[src/rtl/fir_mac_seq.sv]
// fir_mac_seq: time-multiplexed FIR multiply-accumulate stage.
// On each accepted VIN it snapshots the TAPS tap values and runs one
// signed MAC per cycle against a programmable coefficient bank. The sum
// is then rounded half-up, arithmetically shifted right by SHIFT and
// presented on DOUT with a one-cycle VOUT pulse.
// Optional feature macro: FIR_MAC_SAT_EN
//   defined   -> the result saturates to the OUT_WIDTH range and OVF sets on clip
//   undefined -> the result wraps to its low OUT_WIDTH bits and OVF stays 0
`default_nettype none

module fir_mac_seq #(
    parameter int DATA_WIDTH = 13,
    parameter int COEF_WIDTH = 13,
    parameter int TAPS       = 8,
    parameter int ACC_WIDTH  = DATA_WIDTH + COEF_WIDTH + $clog2(TAPS),
    parameter int SHIFT      = 12,
    parameter int OUT_WIDTH  = 16
) (
    input  logic                         CLK,
    input  logic                         RST_n,
    input  logic                         VIN,
    input  logic signed [DATA_WIDTH-1:0] tp [0:TAPS-1],
    input  logic                         COEF_WE,
    input  logic [$clog2(TAPS)-1:0]      COEF_ADDR,
    input  logic signed [COEF_WIDTH-1:0] COEF_DIN,
    output logic signed [OUT_WIDTH-1:0]  DOUT,
    output logic                         VOUT,
    output logic                         BUSY,
    output logic                         DROP,
    output logic                         OVF
);

    localparam int IDX_W  = $clog2(TAPS);
    localparam int PROD_W = DATA_WIDTH + COEF_WIDTH;
    localparam int RND_W  = ACC_WIDTH + 1;

    localparam logic [IDX_W-1:0]        IDX_LAST = IDX_W'(TAPS - 1);
    localparam logic [IDX_W:0]          TAPS_C   = (IDX_W + 1)'(TAPS);
    localparam logic signed [RND_W-1:0] RND_C    = {{(RND_W - 1){1'b0}}, 1'b1} <<< (SHIFT - 1);
`ifdef FIR_MAC_SAT_EN
    localparam logic signed [RND_W-1:0] SAT_MAX = {{(RND_W - OUT_WIDTH + 1){1'b0}}, {(OUT_WIDTH - 1){1'b1}}};
    localparam logic signed [RND_W-1:0] SAT_MIN = {{(RND_W - OUT_WIDTH + 1){1'b1}}, {(OUT_WIDTH - 1){1'b0}}};
    localparam logic signed [OUT_WIDTH-1:0] OUT_MAX = {1'b0, {(OUT_WIDTH - 1){1'b1}}};
    localparam logic signed [OUT_WIDTH-1:0] OUT_MIN = {1'b1, {(OUT_WIDTH - 1){1'b0}}};
`endif

    typedef enum logic [1:0] {
        S_IDLE    = 2'd0,
        S_CAPTURE = 2'd1,
        S_MAC     = 2'd2,
        S_ROUND   = 2'd3
    } state_t;

    state_t                        state_r;
    state_t                        state_nxt_s;
    logic                          idle_s;
    logic                          cap_s;
    logic                          mac_s;
    logic                          rnd_s;
    logic                          addr_ok_s;

    logic signed [DATA_WIDTH-1:0]  snap_r [0:TAPS-1];
    logic signed [COEF_WIDTH-1:0]  coef_r [0:TAPS-1];
    logic signed [ACC_WIDTH-1:0]   acc_r;
    logic [IDX_W-1:0]              idx_r;

    logic signed [PROD_W-1:0]      prod_s;
    logic signed [ACC_WIDTH-1:0]   prod_ext_s;
    logic signed [RND_W-1:0]       acc_ext_s;
    logic signed [RND_W-1:0]       rnd_sum_s;
    logic signed [RND_W-1:0]       shifted_s;
    logic signed [OUT_WIDTH-1:0]   res_s;
    logic                          clip_s;

    logic signed [OUT_WIDTH-1:0]   dout_r;
    logic                          vout_r;
    logic                          busy_r;
    logic                          drop_r;
    logic                          ovf_r;

    // FSM state register
    always_ff @(posedge CLK or negedge RST_n) begin
        if (!RST_n) begin
            state_r <= S_IDLE;
        end else begin
            state_r <= state_nxt_s;
        end
    end

    // FSM next-state logic: one pass IDLE -> CAPTURE -> MAC x TAPS -> ROUND
    always_comb begin
        state_nxt_s = S_IDLE;
        case (state_r)
            S_IDLE: begin
                if (VIN) begin
                    state_nxt_s = S_CAPTURE;
                end else begin
                    state_nxt_s = S_IDLE;
                end
            end
            S_CAPTURE: state_nxt_s = S_MAC;
            S_MAC: begin
                if (idx_r == IDX_LAST) begin
                    state_nxt_s = S_ROUND;
                end else begin
                    state_nxt_s = S_MAC;
                end
            end
            S_ROUND:   state_nxt_s = S_IDLE;
            default:   state_nxt_s = S_IDLE;
        endcase
    end

    // FSM output decode: per-state datapath enables
    always_comb begin
        idle_s = 1'b0;
        cap_s  = 1'b0;
        mac_s  = 1'b0;
        rnd_s  = 1'b0;
        case (state_r)
            S_IDLE:    idle_s = 1'b1;
            S_CAPTURE: cap_s  = 1'b1;
            S_MAC:     mac_s  = 1'b1;
            S_ROUND:   rnd_s  = 1'b1;
            default: begin
                idle_s = 1'b0;
                cap_s  = 1'b0;
                mac_s  = 1'b0;
                rnd_s  = 1'b0;
            end
        endcase
    end

    // Datapath: current product, rounding, shift and range limiting
    always_comb begin
        addr_ok_s  = ({1'b0, COEF_ADDR} < TAPS_C);
        prod_s     = PROD_W'(snap_r[idx_r]) * PROD_W'(coef_r[idx_r]);
        prod_ext_s = {{(ACC_WIDTH - PROD_W){prod_s[PROD_W-1]}}, prod_s};
        acc_ext_s  = {acc_r[ACC_WIDTH-1], acc_r};
        rnd_sum_s  = acc_ext_s + RND_C;
        shifted_s  = rnd_sum_s >>> SHIFT;
`ifdef FIR_MAC_SAT_EN
        if (shifted_s > SAT_MAX) begin
            res_s  = OUT_MAX;
            clip_s = 1'b1;
        end else if (shifted_s < SAT_MIN) begin
            res_s  = OUT_MIN;
            clip_s = 1'b1;
        end else begin
            res_s  = OUT_WIDTH'(shifted_s);
            clip_s = 1'b0;
        end
`else
        res_s  = OUT_WIDTH'(shifted_s);
        clip_s = 1'b0;
`endif
    end

    // Busy flag follows the next state so it rises on the accepting edge
    always_ff @(posedge CLK or negedge RST_n) begin
        if (!RST_n) begin
            busy_r <= 1'b0;
        end else begin
            busy_r <= (state_nxt_s != S_IDLE);
        end
    end

    // Tap snapshot, taken one edge after VIN so the delay line has shifted
    always_ff @(posedge CLK or negedge RST_n) begin
        if (!RST_n) begin
            for (int i = 0; i < TAPS; i++) begin
                snap_r[i] <= '0;
            end
        end else if (cap_s) begin
            for (int i = 0; i < TAPS; i++) begin
                snap_r[i] <= tp[i];
            end
        end
    end

    // Coefficient bank: writable only while idle and only for valid indices
    always_ff @(posedge CLK or negedge RST_n) begin
        if (!RST_n) begin
            for (int i = 0; i < TAPS; i++) begin
                coef_r[i] <= '0;
            end
        end else if (idle_s && COEF_WE && addr_ok_s) begin
            coef_r[COEF_ADDR] <= COEF_DIN;
        end
    end

    // Accumulator and tap index
    always_ff @(posedge CLK or negedge RST_n) begin
        if (!RST_n) begin
            acc_r <= '0;
            idx_r <= '0;
        end else if (cap_s) begin
            acc_r <= '0;
            idx_r <= '0;
        end else if (mac_s) begin
            acc_r <= acc_r + prod_ext_s;
            idx_r <= idx_r + IDX_W'(1);
        end
    end

    // Output register: DOUT holds between results, VOUT pulses once
    always_ff @(posedge CLK or negedge RST_n) begin
        if (!RST_n) begin
            dout_r <= '0;
            vout_r <= 1'b0;
        end else begin
            vout_r <= rnd_s;
            if (rnd_s) begin
                dout_r <= res_s;
            end
        end
    end

    // Sticky status: dropped samples and clipped results
    always_ff @(posedge CLK or negedge RST_n) begin
        if (!RST_n) begin
            drop_r <= 1'b0;
            ovf_r  <= 1'b0;
        end else begin
            if (VIN && busy_r) begin
                drop_r <= 1'b1;
            end
            if (rnd_s && clip_s) begin
                ovf_r <= 1'b1;
            end
        end
    end

    assign DOUT = dout_r;
    assign VOUT = vout_r;
    assign BUSY = busy_r;
    assign DROP = drop_r;
    assign OVF  = ovf_r;

endmodule

`default_nettype wire

[config.mk]
export PLATFORM = asap7
export DESIGN_NAME = fir_mac_seq
export DESIGN_NICKNAME = d
export VERILOG_FILES = /design/src/rtl/fir_mac_seq.sv
export SDC_FILE = /design/constraint.sdc
export NUM_CORES = 1
export LEC_CHECK = 0
export BUFFER_PORTS_ARGS = -buffer_cell BUFx2_ASAP7_75t_R
export CAP_MARGIN = 20
export CORE_ASPECT_RATIO = 0.75
export CORE_MARGIN = 3
export CORE_UTILIZATION = 40
export CORNER = BC
export DETAILED_ROUTE_END_ITERATION = 8
export HOLD_SLACK_MARGIN = 6.0
export PLACE_DENSITY = 0.57
export SETUP_SLACK_MARGIN = 30.0
export SLEW_MARGIN = 40
export SYNTH_ARGS = -nofsm -noshare
export SYNTH_HDL_FRONTEND = slang
export SYNTH_SLANG_ARGS = --single-unit
[constraint.sdc]
# times in ps, capacitances in fF
create_clock -name CLK -period 930 [get_ports CLK]
set_input_delay 139.5 -clock CLK [delete_from_list [all_inputs] [get_ports CLK]]
set_output_delay 139.5 -clock CLK [all_outputs]
set_load 1 [all_outputs]
## Word level (Yosys, flattened, before mapping)

Cells that the tools add are included.

| storage, ports and cells | value |
|---|---|
| output and inout bits | 20 |
| input port bits | 124 |
| word-level logic and storage cells | 62 |
| register bits | 261 |

| operators by class | value |
|---|---|
| multiplexer cells | 20 |
| add/subtract/negate cells | 3 |
| multiply operators | 1 |
| bitwise operators | 2 |
| $lt $le $gt $ge | 3 |
| eq/ne operators | 4 |
| reduce and logical (&&, ||, !) cells | 6 |

Operators by type and width:

| kind | count |
|---|---|
| $bwmux W104 | 1 |
| $bmux W13 S3 | 2 |
| $mux W13 | 5 |
| $mux W29 | 2 |
| $demux W13 S3 | 1 |
| $add A29 B26 Y29 | 1 |
| $add A28 B13 Y28 const B | 1 |
| $mul A13 B13 Y26 | 1 |
| $ge A4 B4 Y1 const B | 2 |
| $not A3 Y4 | 2 |
| $pmux W2 S4 | 1 |
| $mux W1 | 6 |
| $mux W3 | 2 |
| $eq A2 B2 Y1 const B | 2 |
| $lt A4 B1 Y1 const B | 1 |
| $reduce_bool A2 Y1 | 2 |
| $add A3 B1 Y3 const B | 1 |
| $eq A3 B3 Y1 const B | 1 |
| $logic_and A1 B1 Y1 | 3 |
| $eq A2 B1 Y1 const B | 1 |
| $logic_not A2 Y1 | 1 |

## Logic depth before layout (Yosys ltp)

| logic depth | value |
|---|---|
| depth after elaboration | 8 |
| mapped depth | 36 |
| depth with buffers taken out | 28 |

## Least setup slack after synthesis

No wires, ideal clock.

| timing path | value |
|---|---|
| path kind | reg2reg |
| start point | register idx_r[1] |
| end point | register acc_r[26] |
| setup time | 14.9 ps |
| stages on the path, launching flop included | 35 |
| slack | 79.0 ps |
| clock period less this slack | 851.0 ps |
| arrival | 836.2 ps |
| buffers on the path | 8 |
| required time | 915.1 ps |
| cell sequence | DFFASRHQNx1 BUFx12f BUFx6f BUFx12f BUFx3 BUFx2 BUFx2 BUFx2 NAND2x1 OA211x2 AO21x1 OA21x2 BUFx2 AND2x2 FAx1 FAx1 FAx1 INVx1 FAx1 INVx1 FAx1 INVx1 FAx1 OR2x2 OA21x2 OR3x1 OA211x2 OA31x2 OAI21x1 AO221x1 NAND2x1 OA211x2 OA21x2 XNOR2x2 AO22x1 |

| on the way | value |
|---|---|
| cells in the longest elaborated chain, start to end | 8 |
| elaborated cells on any way between the ends | 11 |
| classes of those cells | 1 x add/sub; 1 x mul; 8 x mux; 1 x bitwise |

RTL lines:

| element | RTL line | RTL |
|---|---|---|
| from (decl) | 65 | `logic [IDX_W-1:0] idx_r;` |
| from (signal assigned) | 202 | `idx_r <= idx_r + IDX_W'(1);` |
| $not A3 Y4 (not written as such) * | 137 | `prod_s = PROD_W'(snap_r[idx_r]) * PROD_W'(coef_r[idx_r]);` |
| $bmux W13 S3 | 137 |  |
| $mux W13 (not written as such) (2 in series) | 137 |  |
| $mul A13 B13 Y26 * | 137 |  |
| $add A29 B26 Y29 * | 201 | `acc_r <= acc_r + prod_ext_s;` |
| $mux W29 * | 200 | `end else if (mac_s) begin` |
| $mux W29 * | 197 | `end else if (cap_s) begin` |
| to (signal assigned) | 201 |  |
| to (decl) | 64 | `logic signed [ACC_WIDTH-1:0] acc_r;` |

Mark *: on every way between the ends. The rest lies on a longest branch, timed or not. The select of a mux whose other input is x is not followed.
A chain may end at the register's enable or synchronous reset.

## Final worst setup path

| timing path | value |
|---|---|
| start point | register idx_r[1] |
| end point | register acc_r[25] |

The elaborated chain is that of the path after synthesis.

==> out/metrics.cfg <==
[worst_setup_path]
cp_top_family=simple AND/OR/NAND/NOR gates
cpMostUsedCell=INVx1
path_buf_inv=6
r2r_cells=25
critPathMaxFanout=118
path_class=flop to flop
cp.arrival_ps=933
startpoint_type=flop
reg2reg_slack_ps=49
worstSetupStartpoint=idx_r[1]
r2r-end=acc_r[25]
cpPeakStageDelay_ps=77
required_ps=982
cp-end-kind=flop
cpMaxStageDelayCell=FAx1
reg2reg_from=idx_r[1]

[die]
io_pins=144
core_area_um2=748
start_util_pct=40.8
fp.dieArea_um2=1130
die_w_um=37.9
dieHeight_um=29.9
rows=87

[routing]
wl_m2_um=2880
firstDrtPassIters=4
totalWireLength_um=6990
route.vias.total=20749
dr_wl_m4_um=778
wire_per_inst_um=2.41
viasPerCell=7.14
drt_iter0_drc=667
wl_m3_um=3020
drcViolationCount=0
antenna_left=0

[finish]
seqCellArea_um2=98.6
final_nets=2982
area_growth_pct=8.96
final_cell_mix=INVx1, DFFASRHQNx1, TIEHIx1
multi_input_area_um2=177
diodes=0
drive_gt1_share_pct=27.6
fillers=3864
layout_commonest_cell=INVx1

[sta]
slew_headroom_pct=36.2
finalCritPeriodShare_pct=94.8
rsz0062_at_grt=no
setup-tns-final_ps=0
hold_viol=0
tightest_slew_ps=204
fmax_mhz=1130
slew_viol_final=0
setup_viol=0
finClkSkew_ps=9.13
period_needed_ps=881
layout_setup_ws_ps=48.5

[clock_tree]
clockBufferDepth=3
clock_sinks=260
cts_made_buffers=15
cts.htree.levels=1
post-cts-setup-buffers=0
cts_root_buf=BUFx8
cts_resized=0
hold_buffers=0
clk-insertion-delay-late_ps=71
cts_tree=built
path_clk_slew_ps=15

[placed_design]
hpwl_um=5340
dpl_worst_slack_ps=87.5
io_buffers=142
gp_congestion=0.564

[yosys]
syn_avg_cell_area_um2=0.129
ys.flop_type=DFFASRHQNx1
ys_ff_latch=260
yosys_warnings=1
ys_seq_area_share_pct=32.3
syn_area_um2=305
synth_cell_types=45
syn_inst=2373
ys_async_sr_fraction_pct=100

[worst_hold_path]
hold_class=flop to flop
min_from=BUSY
whs_path_depth=2
holdPathEnd=DROP

[run]
drv_cap=0

[global_route]
gr-total-overflow=0
grt_max_degree=119
grt.total_usage_pct=7.29
grt_pass1_vias=19120
grt_pass1_wl_um=10800

[run_status]
status=finished, final reports clean

logic make-up after synthesis:
logic type	after synthesis	synth area share, %
DFF	260	32.3
adders and majority gates	208	13.2
AOI/OAI and AO/OA	472	15.9
other	2	0.0287
xor gates and xnor gates	137	7.20
buffers and inverters	547	9.60
and+or+nand+nor	747	21.7
synthesized netlist by cell type, types with 4 or more instances:
| library cell | instances | area [um^2] |
|---|---|---|
| INVx1 | 398 | 17.4 |
| DFFASRHQNx1 | 260 | 98.6 |
| AO21x1 | 235 | 20.6 |
| NOR2x1 | 199 | 17.4 |
| NAND2x1 | 186 | 16.3 |
| FAx1 | 179 | 36.5 |
| AND2x2 | 160 | 14.0 |
| BUFx2 | 134 | 9.77 |
| OA211x2 | 97 | 11.3 |
| AND3x1 | 89 | 7.79 |
| XNOR2x2 | 72 | 11.5 |
| XOR2x2 | 65 | 10.4 |
| OA21x2 | 62 | 6.33 |
| OR3x1 | 50 | 4.37 |
| OR2x2 | 36 | 3.15 |
| MAJx2 | 29 | 3.81 |
| AOI21x1 | 24 | 2.80 |
| OAI21x1 | 14 | 1.63 |
| OAI22x1 | 13 | 1.90 |
| AND4x1 | 8 | 0.816 |
| BUFx3 | 8 | 0.700 |
| NOR3x1 | 8 | 1.28 |
| AO22x1 | 7 | 0.919 |
| AO221x1 | 5 | 0.729 |
| AO33x2 | 4 | 0.583 |
| BUFx12f | 4 | 1.05 |
| OR4x1 | 4 | 0.408 |
routing by layer:
layer,GRT usage [%],part of all wire [%],up-vias
M1,-,-,7411
M2,18.5,41,11978
M3,12.9,43,1144
M4,2.52,11,204
M5,1.83,4.3,8
M6,0,0,4
M7,0,0,-
flip-flops by register name, summed over array words and instances (netlist names):
name / flops
BUSY: 1
DOUT: 16
DROP: 1
VOUT: 1
acc_r: 28
coef_r: 104
idx_r: 3
snap_r: 104
state_r: 2
per-stage QoR:
stage / hold WS, ps / std cells / cell area (um^2) / utilization [%]
floorplan: 46.1 / 2632 / 317 / -
global placement: 46.0 / 2861 / 324 / 43.3
detailed placement: 46.3 / 2872 / 326 / 43.5
CTS: 46.4 / 2896 / 331 / 44.2
global route: 48.3 / 2904 / 333 / 44.5
finish: 46.1 / 2904 / 333 / 44.5
worst register-to-register path, delay by kind of cell, from the launching register on:
family / cells / stage delay (ps)
and+or+nand+nor: 7 / 221
AOI/OAI and AO/OA: 5 / 206
adders and majority gates: 5 / 193
buffers and inverters: 6 / 107
xor gates and xnor gates: 2 / 77
DFF: 1 / 63
area by class of cell:
type,count,share of cell area [%]
Inverter,399,5.26
Multi-Input combinational cell,1564,53.3
Clock inverter,2,0.0701
Tie cell,261,3.43
Sequential cell,260,29.6
Timing Repair Buffer,178,4.76
Clock buffer,22,1.61
Tap cell,218,1.91
how the worst max path moves through the flow:
stage | endpoint | cells after the start | slack [ps]
floorplan | acc_r[26] | 34 | 79
global placement | acc_r[26] | 28 | 86
detailed placement | acc_r[26] | 25 | 87
CTS | acc_r[26] | 25 | 87
global route | acc_r[26] | 28 | 32
finish | acc_r[25] | 25 | 49
Power is not shown: default switching activity piles up to over one toggle a cycle in this logic, so the estimate is an artifact.
